## src/rtl/input_vc_buffer_pkg.sv

```systemverilog
// ---------------------------------------------------------------------------
// input_vc_buffer_pkg
//
// Purpose:
//    Shared types and constants for the router input VC buffer slice.
//    Holds the default sizing of one input port, the flit type encoding
//    carried in the top two bits of every flit, the per-VC packet state
//    encoding, and small helpers that classify a flit type.
//
// Contents:
//    NUM_PORTS / NUM_VC / BUF_DEPTH / FLIT_WIDTH  default sizing
//    TYPE_BITS                                    width of the type field
//    flit_type_e                                  BODY/HEAD/TAIL/HEAD_TAIL
//    vc_state_e                                   IDLE/VC_ALLOC/ACTIVE
//    isHeadType / isTailType                      flit type classifiers
// ---------------------------------------------------------------------------
package input_vc_buffer_pkg;

   localparam int NUM_PORTS  = 5;
   localparam int NUM_VC     = 4;
   localparam int BUF_DEPTH  = 4;
   localparam int FLIT_WIDTH = 32;

   // The flit type lives in the most significant TYPE_BITS of the flit,
   // i.e. bits [FLIT_WIDTH-1 : FLIT_WIDTH-TYPE_BITS].
   localparam int TYPE_BITS  = 2;

   typedef enum logic [1:0] {
      BODY      = 2'b00,
      HEAD      = 2'b01,
      TAIL      = 2'b10,
      HEAD_TAIL = 2'b11
   } flit_type_e;

   typedef enum logic [1:0] {
      IDLE     = 2'd0,
      VC_ALLOC = 2'd1,
      ACTIVE   = 2'd2
   } vc_state_e;

   // A flit opens a packet when it is a HEAD or a single-flit HEAD_TAIL.
   function automatic logic isHeadType(input flit_type_e flitType);
      return (flitType == HEAD) || (flitType == HEAD_TAIL);
   endfunction

   // A flit closes a packet when it is a TAIL or a single-flit HEAD_TAIL.
   function automatic logic isTailType(input flit_type_e flitType);
      return (flitType == TAIL) || (flitType == HEAD_TAIL);
   endfunction

endpackage

```

## src/rtl/input_vc_buffer_if.sv

```systemverilog
// ---------------------------------------------------------------------------
// input_vc_buffer_if
//
// Purpose:
//    Bundles every non-clock, non-reset signal of one router input port
//    buffer. The "slave" modport is the buffer itself; the "master"
//    modport is whatever surrounds it (upstream link, VC allocator,
//    switch stage).
//
// Signals:
//    flit_in_valid / flit_in / flit_in_vc   flit write from upstream
//    vc_req / dst_port                      request and route to the VA
//    vc_grant / vc_grant_id                 VA grant and granted output VC
//    sa_req                                 switch request per VC
//    rd_valid / rd_vc                       switch-stage dequeue
//    flit_out / flit_out_ovc                head flit and output VC of rd_vc
//    credit_valid / credit_vc               credit return upstream
//    err_overflow / err_underflow           sticky error flags
// ---------------------------------------------------------------------------
interface input_vc_buffer_if #(
   parameter int NUM_PORTS  = 5,
   parameter int NUM_VC     = 4,
   parameter int FLIT_WIDTH = 32
);

   localparam int VC_BITS = $clog2(NUM_VC);

   logic                                flit_in_valid;
   logic [FLIT_WIDTH-1:0]               flit_in;
   logic [VC_BITS-1:0]                  flit_in_vc;

   logic [NUM_VC-1:0]                   vc_req;
   logic [NUM_VC-1:0][NUM_PORTS-1:0]    dst_port;
   logic [NUM_VC-1:0]                   vc_grant;
   logic [NUM_VC-1:0][VC_BITS-1:0]      vc_grant_id;

   logic [NUM_VC-1:0]                   sa_req;
   logic                                rd_valid;
   logic [VC_BITS-1:0]                  rd_vc;
   logic [FLIT_WIDTH-1:0]               flit_out;
   logic [VC_BITS-1:0]                  flit_out_ovc;

   logic                                credit_valid;
   logic [VC_BITS-1:0]                  credit_vc;

   logic                                err_overflow;
   logic                                err_underflow;

   // The buffer receives flits, grants and dequeue strobes and drives
   // everything else.
   modport slave (
      input  flit_in_valid, flit_in, flit_in_vc,
      input  vc_grant, vc_grant_id,
      input  rd_valid, rd_vc,
      output vc_req, dst_port, sa_req,
      output flit_out, flit_out_ovc,
      output credit_valid, credit_vc,
      output err_overflow, err_underflow
   );

   // The router side is the mirror image of the buffer.
   modport master (
      output flit_in_valid, flit_in, flit_in_vc,
      output vc_grant, vc_grant_id,
      output rd_valid, rd_vc,
      input  vc_req, dst_port, sa_req,
      input  flit_out, flit_out_ovc,
      input  credit_valid, credit_vc,
      input  err_overflow, err_underflow
   );

endinterface

```

## src/rtl/input_vc_buffer_vc_fifo.sv

```systemverilog
// ---------------------------------------------------------------------------
// input_vc_buffer_vc_fifo
//
// Purpose:
//    Single-clock FIFO holding the flits of one virtual channel. The head
//    entry is always presented combinationally so the owner can inspect
//    the flit type and route before deciding to pop.
//
// Ports:
//    clk      in   clock
//    reset    in   synchronous, active-low reset (empties the FIFO)
//    i_push   in   write request; honoured when not full or when popping
//    i_data   in   flit to write
//    i_pop    in   read request; ignored when empty
//    o_head   out  flit at the read pointer
//    o_full   out  DEPTH entries stored
//    o_empty  out  no entries stored
// ---------------------------------------------------------------------------
module input_vc_buffer_vc_fifo #(
   parameter int DEPTH = 4,
   parameter int WIDTH = 32
) (
   input  logic             clk,
   input  logic             reset,
   input  logic             i_push,
   input  logic [WIDTH-1:0] i_data,
   input  logic             i_pop,
   output logic [WIDTH-1:0] o_head,
   output logic             o_full,
   output logic             o_empty
);

   localparam int PTR_BITS = $clog2(DEPTH);
   localparam int CNT_BITS = PTR_BITS + 1;

   logic [WIDTH-1:0]    r_mem [DEPTH];
   logic [PTR_BITS-1:0] r_wrPtr;
   logic [PTR_BITS-1:0] r_rdPtr;
   logic [CNT_BITS-1:0] r_count;

   logic                w_doPop;
   logic                w_doPush;

   // A pop needs something to pop. A push into a full FIFO is still
   // accepted when the same edge pops, because a slot frees up at that
   // edge and the occupancy simply stays at DEPTH.
   assign w_doPop  = i_pop && !o_empty;
   assign w_doPush = i_push && (!o_full || w_doPop);

   assign o_full   = (r_count == CNT_BITS'(DEPTH));
   assign o_empty  = (r_count == '0);
   assign o_head   = r_mem[r_rdPtr];

   // Pointer and occupancy bookkeeping. Pointers are exactly PTR_BITS wide
   // so they wrap modulo DEPTH on their own (DEPTH is a power of two).
   always_ff @(posedge clk) begin
      if (!reset) begin
         r_wrPtr <= '0;
         r_rdPtr <= '0;
         r_count <= '0;
      end else begin
         if (w_doPush) begin
            r_wrPtr <= r_wrPtr + 1'b1;
         end
         if (w_doPop) begin
            r_rdPtr <= r_rdPtr + 1'b1;
         end
         case ({w_doPush, w_doPop})
            2'b10:   r_count <= r_count + 1'b1;
            2'b01:   r_count <= r_count - 1'b1;
            default: r_count <= r_count;
         endcase
      end
   end

   // Storage array. It carries no reset: stale contents are unreachable
   // once the pointers and count are cleared.
   always_ff @(posedge clk) begin
      if (w_doPush) begin
         r_mem[r_wrPtr] <= i_data;
      end
   end

endmodule

```

## src/rtl/input_vc_buffer.sv

```systemverilog
// ---------------------------------------------------------------------------
// input_vc_buffer
//
// Purpose:
//    Buffering and VC state stage for one router input port. Incoming
//    flits are stored in NUM_VC independent FIFOs. Each VC runs a small
//    packet FSM (IDLE -> VC_ALLOC -> ACTIVE -> IDLE): a head flit at the
//    FIFO front latches its one-hot route and requests an output VC; a
//    grant latches the output VC and moves the VC to ACTIVE, where it
//    requests the switch while it holds flits. Dequeues from the switch
//    stage (and discards of stray non-head flits) return a credit
//    upstream one cycle later.
//
// Ports:
//    clk    in   clock
//    reset  in   synchronous, active-low reset
//    bus    slave modport of input_vc_buffer_if:
//           flit_in_valid/flit_in/flit_in_vc   flit write
//           vc_req/dst_port                    VA request and route per VC
//           vc_grant/vc_grant_id               VA grant per VC
//           sa_req                             switch request per VC
//           rd_valid/rd_vc                     dequeue strobe and VC
//           flit_out/flit_out_ovc              head flit and ovc of rd_vc
//           credit_valid/credit_vc             one-cycle credit pulse
//           err_overflow/err_underflow         sticky error flags
// ---------------------------------------------------------------------------
module input_vc_buffer
   import input_vc_buffer_pkg::*;
#(
   parameter int NUM_PORTS  = input_vc_buffer_pkg::NUM_PORTS,
   parameter int NUM_VC     = input_vc_buffer_pkg::NUM_VC,
   parameter int BUF_DEPTH  = input_vc_buffer_pkg::BUF_DEPTH,
   parameter int FLIT_WIDTH = input_vc_buffer_pkg::FLIT_WIDTH
) (
   input  logic               clk,
   input  logic               reset,
   input_vc_buffer_if.slave   bus
);

   localparam int VC_BITS = $clog2(NUM_VC);

   logic [FLIT_WIDTH-1:0]            w_fifoHead [NUM_VC];
   logic [NUM_VC-1:0]                w_full;
   logic [NUM_VC-1:0]                w_empty;
   logic [NUM_VC-1:0]                w_push;
   logic [NUM_VC-1:0]                w_pop;

   flit_type_e                       w_headType [NUM_VC];
   logic [NUM_VC-1:0]                w_headIsHead;
   logic [NUM_VC-1:0]                w_headIsTail;

   vc_state_e                        r_vcState  [NUM_VC];
   vc_state_e                        w_nextState [NUM_VC];
   logic [NUM_VC-1:0]                w_latchDst;
   logic [NUM_VC-1:0]                w_latchOvc;

   logic [NUM_VC-1:0][NUM_PORTS-1:0] r_dstPort;
   logic [NUM_VC-1:0][VC_BITS-1:0]   r_ovc;

   logic                             w_rdHit;
   logic                             w_rdBad;
   logic                             w_discardHit;
   logic [VC_BITS-1:0]               w_discardVc;
   logic                             w_overflowHit;

   logic                             r_creditValid;
   logic [VC_BITS-1:0]               r_creditVc;
   logic                             r_errOverflow;
   logic                             r_errUnderflow;

   // One FIFO per virtual channel. Each FIFO decides on its own whether a
   // push fits, which lets a full FIFO take a write on the cycle it pops.
   for (genvar g = 0; g < NUM_VC; g++) begin : gVcFifo
      input_vc_buffer_vc_fifo #(
         .DEPTH (BUF_DEPTH),
         .WIDTH (FLIT_WIDTH)
      ) uFifo (
         .clk     (clk),
         .reset   (reset),
         .i_push  (w_push[g]),
         .i_data  (bus.flit_in),
         .i_pop   (w_pop[g]),
         .o_head  (w_fifoHead[g]),
         .o_full  (w_full[g]),
         .o_empty (w_empty[g])
      );
   end

   // Classify the flit sitting at the front of every FIFO. The FSM only
   // looks at these when the FIFO is non-empty.
   always_comb begin
      w_headIsHead = '0;
      w_headIsTail = '0;
      for (int v = 0; v < NUM_VC; v++) begin
         w_headType[v]   = flit_type_e'(w_fifoHead[v][FLIT_WIDTH-1 -: TYPE_BITS]);
         w_headIsHead[v] = isHeadType(w_headType[v]);
         w_headIsTail[v] = isTailType(w_headType[v]);
      end
   end

   // Dequeue qualification. A read only pops from an ACTIVE VC that holds
   // a flit; anything else is an underflow and leaves the FIFO alone, even
   // if a write to that VC lands on the same edge.
   always_comb begin
      w_rdHit = bus.rd_valid && (r_vcState[bus.rd_vc] == ACTIVE) && !w_empty[bus.rd_vc];
      w_rdBad = bus.rd_valid && !w_rdHit;
   end

   // A non-head flit at the front of an IDLE VC cannot belong to any
   // packet, so it is thrown away and its slot credited back. Only one pop
   // per cycle is allowed so that a single credit port suffices: a real
   // dequeue wins, and among stray flits the lowest VC goes first. Any
   // other stray flit simply waits in its IDLE VC for a later cycle.
   always_comb begin
      w_discardHit = 1'b0;
      w_discardVc  = '0;
      if (!w_rdHit) begin
         for (int v = 0; v < NUM_VC; v++) begin
            if (!w_discardHit && (r_vcState[v] == IDLE) && !w_empty[v] && !w_headIsHead[v]) begin
               w_discardHit = 1'b1;
               w_discardVc  = VC_BITS'(v);
            end
         end
      end
   end

   // Per-VC push/pop strobes and overflow detection. A write to a full VC
   // is only an overflow when that VC is not popping on the same edge.
   always_comb begin
      w_push        = '0;
      w_pop         = '0;
      w_overflowHit = 1'b0;
      for (int v = 0; v < NUM_VC; v++) begin
         w_push[v] = bus.flit_in_valid && (bus.flit_in_vc == VC_BITS'(v));
         w_pop[v]  = (w_rdHit && (bus.rd_vc == VC_BITS'(v))) ||
                     (w_discardHit && (w_discardVc == VC_BITS'(v)));
         if (w_push[v] && w_full[v] && !w_pop[v]) begin
            w_overflowHit = 1'b1;
         end
      end
   end

   // Next-state logic of the per-VC packet FSM. A VC that pops its tail
   // goes back to IDLE and only looks at the next head one edge later,
   // which gives a fixed one-cycle bubble between packets on a VC.
   always_comb begin
      w_latchDst = '0;
      w_latchOvc = '0;
      for (int v = 0; v < NUM_VC; v++) begin
         w_nextState[v] = r_vcState[v];
         case (r_vcState[v])
            IDLE: begin
               if (!w_empty[v] && w_headIsHead[v]) begin
                  w_nextState[v] = VC_ALLOC;
                  w_latchDst[v]  = 1'b1;
               end
            end
            VC_ALLOC: begin
               if (bus.vc_grant[v]) begin
                  w_nextState[v] = ACTIVE;
                  w_latchOvc[v]  = 1'b1;
               end
            end
            ACTIVE: begin
               if (w_pop[v] && w_headIsTail[v]) begin
                  w_nextState[v] = IDLE;
               end
            end
            default: begin
               w_nextState[v] = IDLE;
            end
         endcase
      end
   end

   // Packet state, latched route and output VC. The route and output VC
   // are only overwritten by the next head/grant, so they stay readable
   // after the packet has left.
   always_ff @(posedge clk) begin
      if (!reset) begin
         for (int v = 0; v < NUM_VC; v++) begin
            r_vcState[v] <= IDLE;
         end
         r_dstPort <= '0;
         r_ovc     <= '0;
      end else begin
         for (int v = 0; v < NUM_VC; v++) begin
            r_vcState[v] <= w_nextState[v];
            if (w_latchDst[v]) begin
               r_dstPort[v] <= w_fifoHead[v][NUM_PORTS-1:0];
            end
            if (w_latchOvc[v]) begin
               r_ovc[v] <= bus.vc_grant_id[v];
            end
         end
      end
   end

   // Credit return and sticky error flags. Each pop, whether a dequeue or
   // a discard, yields a single-cycle credit pulse on the next cycle.
   // Reset clears the pulse, so flits flushed by reset are never credited.
   always_ff @(posedge clk) begin
      if (!reset) begin
         r_creditValid  <= 1'b0;
         r_creditVc     <= '0;
         r_errOverflow  <= 1'b0;
         r_errUnderflow <= 1'b0;
      end else begin
         r_creditValid  <= |w_pop;
         r_creditVc     <= w_rdHit ? bus.rd_vc : w_discardVc;
         r_errOverflow  <= r_errOverflow | w_overflowHit;
         r_errUnderflow <= r_errUnderflow | w_rdBad | w_discardHit;
      end
   end

   // Request vectors toward the VC and switch allocators.
   always_comb begin
      bus.vc_req = '0;
      bus.sa_req = '0;
      for (int v = 0; v < NUM_VC; v++) begin
         bus.vc_req[v] = (r_vcState[v] == VC_ALLOC);
         bus.sa_req[v] = (r_vcState[v] == ACTIVE) && !w_empty[v];
      end
   end

   // The switch stage sees the head of the VC it addresses in the same
   // cycle, so flit_out is a plain mux on rd_vc.
   assign bus.dst_port      = r_dstPort;
   assign bus.flit_out      = w_fifoHead[bus.rd_vc];
   assign bus.flit_out_ovc  = r_ovc[bus.rd_vc];
   assign bus.credit_valid  = r_creditValid;
   assign bus.credit_vc     = r_creditVc;
   assign bus.err_overflow  = r_errOverflow;
   assign bus.err_underflow = r_errUnderflow;

endmodule

```

## src/flat_wrapper.sv

```systemverilog
// flat-port wrapper written by rule: the top's interface ports become plain ports
module input_vc_buffer_flat import input_vc_buffer_pkg::*;
#(
   parameter int NUM_PORTS  = input_vc_buffer_pkg::NUM_PORTS,
   parameter int NUM_VC     = input_vc_buffer_pkg::NUM_VC,
   parameter int BUF_DEPTH  = input_vc_buffer_pkg::BUF_DEPTH,
   parameter int FLIT_WIDTH = input_vc_buffer_pkg::FLIT_WIDTH
)
  (clk, reset, bus_flit_in_valid, bus_flit_in, bus_flit_in_vc, bus_vc_grant, bus_vc_grant_id, bus_rd_valid, bus_rd_vc, bus_vc_req, bus_dst_port, bus_sa_req, bus_flit_out, bus_flit_out_ovc, bus_credit_valid, bus_credit_vc, bus_err_overflow, bus_err_underflow);
  input_vc_buffer_if #(.NUM_PORTS(NUM_PORTS), .NUM_VC(NUM_VC), .FLIT_WIDTH(FLIT_WIDTH)) bus_i ();
  input  logic clk;
  input  logic reset;
  input wire logic [$bits(bus_i.flit_in_valid)-1:0] bus_flit_in_valid;
  input wire logic [$bits(bus_i.flit_in)-1:0] bus_flit_in;
  input wire logic [$bits(bus_i.flit_in_vc)-1:0] bus_flit_in_vc;
  input wire logic [$bits(bus_i.vc_grant)-1:0] bus_vc_grant;
  input wire logic [$bits(bus_i.vc_grant_id)-1:0] bus_vc_grant_id;
  input wire logic [$bits(bus_i.rd_valid)-1:0] bus_rd_valid;
  input wire logic [$bits(bus_i.rd_vc)-1:0] bus_rd_vc;
  output wire logic [$bits(bus_i.vc_req)-1:0] bus_vc_req;
  output wire logic [$bits(bus_i.dst_port)-1:0] bus_dst_port;
  output wire logic [$bits(bus_i.sa_req)-1:0] bus_sa_req;
  output wire logic [$bits(bus_i.flit_out)-1:0] bus_flit_out;
  output wire logic [$bits(bus_i.flit_out_ovc)-1:0] bus_flit_out_ovc;
  output wire logic [$bits(bus_i.credit_valid)-1:0] bus_credit_valid;
  output wire logic [$bits(bus_i.credit_vc)-1:0] bus_credit_vc;
  output wire logic [$bits(bus_i.err_overflow)-1:0] bus_err_overflow;
  output wire logic [$bits(bus_i.err_underflow)-1:0] bus_err_underflow;
  assign bus_i.flit_in_valid = bus_flit_in_valid;
  assign bus_i.flit_in = bus_flit_in;
  assign bus_i.flit_in_vc = bus_flit_in_vc;
  assign bus_i.vc_grant = bus_vc_grant;
  assign bus_i.vc_grant_id = bus_vc_grant_id;
  assign bus_i.rd_valid = bus_rd_valid;
  assign bus_i.rd_vc = bus_rd_vc;
  assign bus_vc_req = bus_i.vc_req;
  assign bus_dst_port = bus_i.dst_port;
  assign bus_sa_req = bus_i.sa_req;
  assign bus_flit_out = bus_i.flit_out;
  assign bus_flit_out_ovc = bus_i.flit_out_ovc;
  assign bus_credit_valid = bus_i.credit_valid;
  assign bus_credit_vc = bus_i.credit_vc;
  assign bus_err_overflow = bus_i.err_overflow;
  assign bus_err_underflow = bus_i.err_underflow;
  input_vc_buffer #(.NUM_PORTS(NUM_PORTS), .NUM_VC(NUM_VC), .BUF_DEPTH(BUF_DEPTH), .FLIT_WIDTH(FLIT_WIDTH)) u_core (.clk(clk), .reset(reset), .bus(bus_i));
endmodule
```

## config.mk

```make
export PLATFORM = ihp-sg13g2
export DESIGN_NAME = input_vc_buffer_flat
export DESIGN_NICKNAME = d
export VERILOG_FILES = /design/src/rtl/input_vc_buffer_pkg.sv /design/src/rtl/input_vc_buffer_if.sv /design/src/rtl/input_vc_buffer_vc_fifo.sv /design/src/rtl/input_vc_buffer.sv /design/src/flat_wrapper.sv
export SDC_FILE = /design/constraint.sdc
export NUM_CORES = 1
export LEC_CHECK = 0
export ABC_AREA = 1
export BUFFER_PORTS_ARGS = -buffer_cell sg13g2_buf_4
export CORE_MARGIN = 25
export CORE_UTILIZATION = 35
export DETAILED_ROUTE_END_ITERATION = 12
export GPL_ROUTABILITY_DRIVEN = 0
export GPL_TIMING_DRIVEN = 0
export PLACE_DENSITY_LB_ADDON = 0.15
export SYNTH_ARGS = -nofsm -noshare
export SYNTH_HDL_FRONTEND = slang
export SYNTH_HIERARCHICAL = 1
export SYNTH_SLANG_ARGS = --single-unit
```

## constraint.sdc

```tcl
create_clock -name clk -period 2.8 [get_ports clk]
set_input_delay 0.14 -clock clk [delete_from_list [all_inputs] [get_ports clk]]
set_output_delay 0.14 -clock clk [all_outputs]
set_load 0.01 [all_outputs]
```

==> results.py <==
metrics = {
    "route": {
        "drt-metal2-wl_mm": 70.9,
        "drt_iter0_markers": 1225,
        "wire_per_inst_um": 34.7,
        "routed_wl_mm": 147,
        "dr_wl_metal3_mm": 71.2,
        "metal4WireLength_mm": 4.24,
        "num_vias": 24500,
        "ant_nets": 0,
        "drc": 0,
        "first_pass_iters": 5,
        "via_per_inst": 5.81,
    },
    "critical_path": {
        "critPathMaxStageDelay_ns": 0.35,
        "crit_type": "in -> reg",
        "cp_max_fo": 8,
        "critPathBufInv": 11,
        "end_kind": "flop",
        "cp_cell_sequence": "dlygate4sd3_1 -> buf_4 -> inv_4 -> nor2_2 -> buf_8 -> buf_1 -> o21ai_1 -> nand2_1 -> nor2b_2 -> nand2_2 -> buf_1 -> nand2_1 -> nand2_2 -> inv_1 -> nand3_1 -> nand2_2 -> nor2_2 -> nand2_2 -> buf_16 -> buf_4 -> buf_16 -> buf_2 -> nand2_2 -> o21ai_1",
        "crit_slowest_cell": "dlygate4sd3_1",
        "arrival_ns": 2.90,
        "required_ns": 3.02,
        "cp-start-kind": "input pin",
        "crit_top_cell": "nand2_2",
        "crit_family": "buffers and inverters",
    },
    "final_layout": {
        "final_cells": 4228,
        "fin_area_mm2": 0.0671,
        "syn_to_final_growth_pct": 25.7,
        "utilization_pct": 44.7,
        "fillers": 9012,
        "nNetsFinal": 4275,
        "drive_gt1_share_pct": 19.7,
        "antennaDiodeCount": 0,
    },
    "global_routing": {
        "globalRouteOverflowTotal": 0,
        "grt_use_total_pct": 9.58,
        "grt_first_pass_wirelength_mm": 207,
        "antenna_found_initial": 1,
        "grt_pass1_vias": 25400,
        "grt_max_degree": 17,
    },
    "yosys": {
        "yosysSeqAreaShare_pct": 54.0,
        "synth_top_cell_by_area": "dfrbpq_1",
        "ys_top_cells_by_area": "dfrbpq_1 54%, o21ai_1 8.1%, nand2_1 7.0%",
        "syn_avg_cell_area_um2": 17.0,
        "syn_inst": 3146,
        "netlist_area_mm2": 0.0534,
        "ys_ff_latch": 589,
        "synth_cell_types": 29,
        "yosys_warnings": 8,
        "synth_top_area_share_pct": 54.0,
        "synth_ff_type": "dfrbpq_1",
    },
    "clocking": {
        "cts_max_level": 4,
        "cts.path.max_buffers": 3,
        "cts.sinks": 589,
        "path_clk_slew_ns": 0.03,
        "insertion_delay_ns": 0.35,
        "cts-root-buf": "buf_16",
        "cts_tree": "done",
        "cts-buffers-inserted": 91,
    },
    "status": {
        "status": "finished, violations left",
        "violations": "fanout limit",
    },
    "timing": {
        "min_period_ns": 2.68,
        "fin_skew_ns": 0.00894,
        "slew_headroom_pct": 75.0,
        "hold_violations": 0,
        "final.setup.worst_slack_ns": 0.124,
        "tightest_slew_ns": 0.628,
        "slew_viol_final": 0,
        "fin_crit_sh_pct": 95.6,
        "fin_setup_tns_ns": 0,
        "fmax_mhz": 374,
        "drv_fanout": 1,
        "setup_viol": 0,
        "hold_ws_ns": 0.0725,
    },
    "power": {
        "p_total_mw": 22.8,
        "power_density_mw_per_mm2": 339,
        "p_leak_nw": 5620,
        "peakVddDrop_v": 0.00945,
    },
    "placement": {
        "post_dp_cell_area_mm2": 0.0609,
        "place_inst": 4066,
        "hpwl_mm": 116,
        "dp_worst_setup_slack_ns": -1.10,
        "port_buffers": 118,
    },
    "floorplan": {
        "die_h_um": 441,
        "dieWidth_um": 441,
        "design.core.area_mm2": 0.150,
        "start_util_pct": 35.5,
        "io_pins": 119,
        "rows": 102,
        "num_tap_cells": 0,
        "dieArea_mm2": 0.194,
    },
    "hold_path": {
        "holdCritPathClass": "in -> reg",
    },
    "job": {
        "cap_viol_max_count": 0,
    },
}
==> cells by family after synthesis <==
family          synth area share (%)
mux                            0.136
simple gates                    16.9
xor+xnor                       0.109
flops                           54.0
compound gates                  18.3
buf+inv                         10.4
other cells                   0.0680
==> placed cells by master, fill, tap and decap left out <==
master         count
nor2b_1           12
xnor2_1            4
inv_4              1
inv_2             13
buf_2             61
tiehi            589
nor2b_2            2
nand2_2          312
buf_8             80
dfrbpq_1         582
nor2_1           111
a22oi_1          196
nand3_1           39
nand4_1            4
buf_1            206
nand2b_1           5
buf_16           141
nor3_2             2
a21oi_2            5
nor3_1            32
dlygate4sd3_1     32
nor2_2            11
mux2_1             4
a21oi_1          360
inv_1            218
a21o_1             1
buf_4            197
dfrbpq_2           7
nand3b_1           3
and2_1             5
o21ai_1          479
nand2_1          514
==> sequential cells by signal, indices dropped and copies added (netlist names), named ones only <==
name / cells
u_core/r_ovc: 8
u_core/gVcFifo.uFifo/r_rdPtr: 8
u_core/gVcFifo.uFifo/r_count: 12
u_core/bus.credit_vc: 2
u_core/bus.dst_port: 20
u_core/bus.err_overflow: 1
u_core/bus.err_underflow: 1
u_core/gVcFifo.uFifo/r_wrPtr: 8
u_core/r_vcState: 8
u_core/gVcFifo.uFifo/r_mem: 512
u_core/bus.credit_valid: 1
==> report_power, final <==
part	internal [mW]	total, mW	switching, mW
Sequential	12.6	13.0	0.349
Clock	5.06	7.74	2.68
Combinational	0.842	2.08	1.24
Total	18.5	22.8	4.27
==> synthesized netlist by cell type, types with 6 or more instances <==
cell      count
inv_1       225
inv_2         6
nand2_1     518
dfrbpq_1    589
nor2b_1      12
buf_16       44
nor3_1       32
buf_4        12
a21oi_1     365
nor2_2       10
buf_1       104
nand2_2     308
o21ai_1     479
buf_8        57
nor2_1      112
nand3_1      39
a22oi_1     196
==> repair_timing <==
action / in CTS / in global routing
setup buffers: 17 / 20
pin swaps: 11 / 14
hold buffers: 23 / 9
endpoints found under the setup margin: 526 / 470
gates resized for setup: 170 / 102
endpoints found under the hold margin: 19 / 16
==> cell type report <==
type | count | area [um2] | area share (%)
Buffer | 214 | 4320 | 6.43
Clock buffer | 98 | 4420 | 6.59
Sequential cell | 589 | 28900 | 43.0
Inverter | 232 | 1290 | 1.92
Tie cell | 589 | 4270 | 6.37
Multi-Input combinational cell | 2101 | 19000 | 28.3
Timing Repair Buffer | 405 | 4970 | 7.40
==> worst reg2reg max path, stage by stage (launching register included) <==
cell,delay (ns)
dfrbpq_2,0.20
buf_2,0.09
buf_4,0.10
buf_4,0.10
buf_8,0.09
a21oi_2,0.07
a22oi_1,0.11
buf_8,0.11
nand3b_1,0.17
buf_1,0.12
a21oi_2,0.08
nand3_1,0.15
nand2_2,0.09
buf_1,0.08
buf_1,0.08
buf_1,0.07
buf_1,0.07
buf_1,0.07
buf_1,0.06
buf_1,0.06
buf_1,0.06
nand2_1,0.07
inv_1,0.08
nand2_1,0.07
inv_1,0.06
nor2_1,0.04
nor3_1,0.09
==> path summary, 6_finish.rpt <==
path                            depth (start not counted)  slack, ns                                   end                                  from
worst max-delay path                                   24       0.12   u_core/gVcFifo[0].uFifo/r_mem[3][5]                          bus_rd_vc[0]
worst min-delay path                                    3       0.07  u_core/gVcFifo[3].uFifo/r_mem[1][20]                       bus_flit_in[20]
worst max register to register                         26       0.20    u_core/gVcFifo[1].uFifo/r_rdPtr[1]                                  flop
worst min register to register                          2       0.28  u_core/gVcFifo[3].uFifo/r_mem[0][24]  u_core/gVcFifo[3].uFifo/r_mem[0][24]
==> routing by layer <==
| metal | vias to the layer above | part of all wire, % | track usage, % |
|---|---|---|---|
| Metal5 | - | 0.26 | 0.0831 |
| Metal4 | 12 | 2.9 | 0.168 |
| Metal3 | 485 | 49 | 17.0 |
| Metal2 | 11500 | 48 | 21.4 |
| Metal1 | 12600 | - | - |
Note: power is estimated with default switching activity, not from simulation.
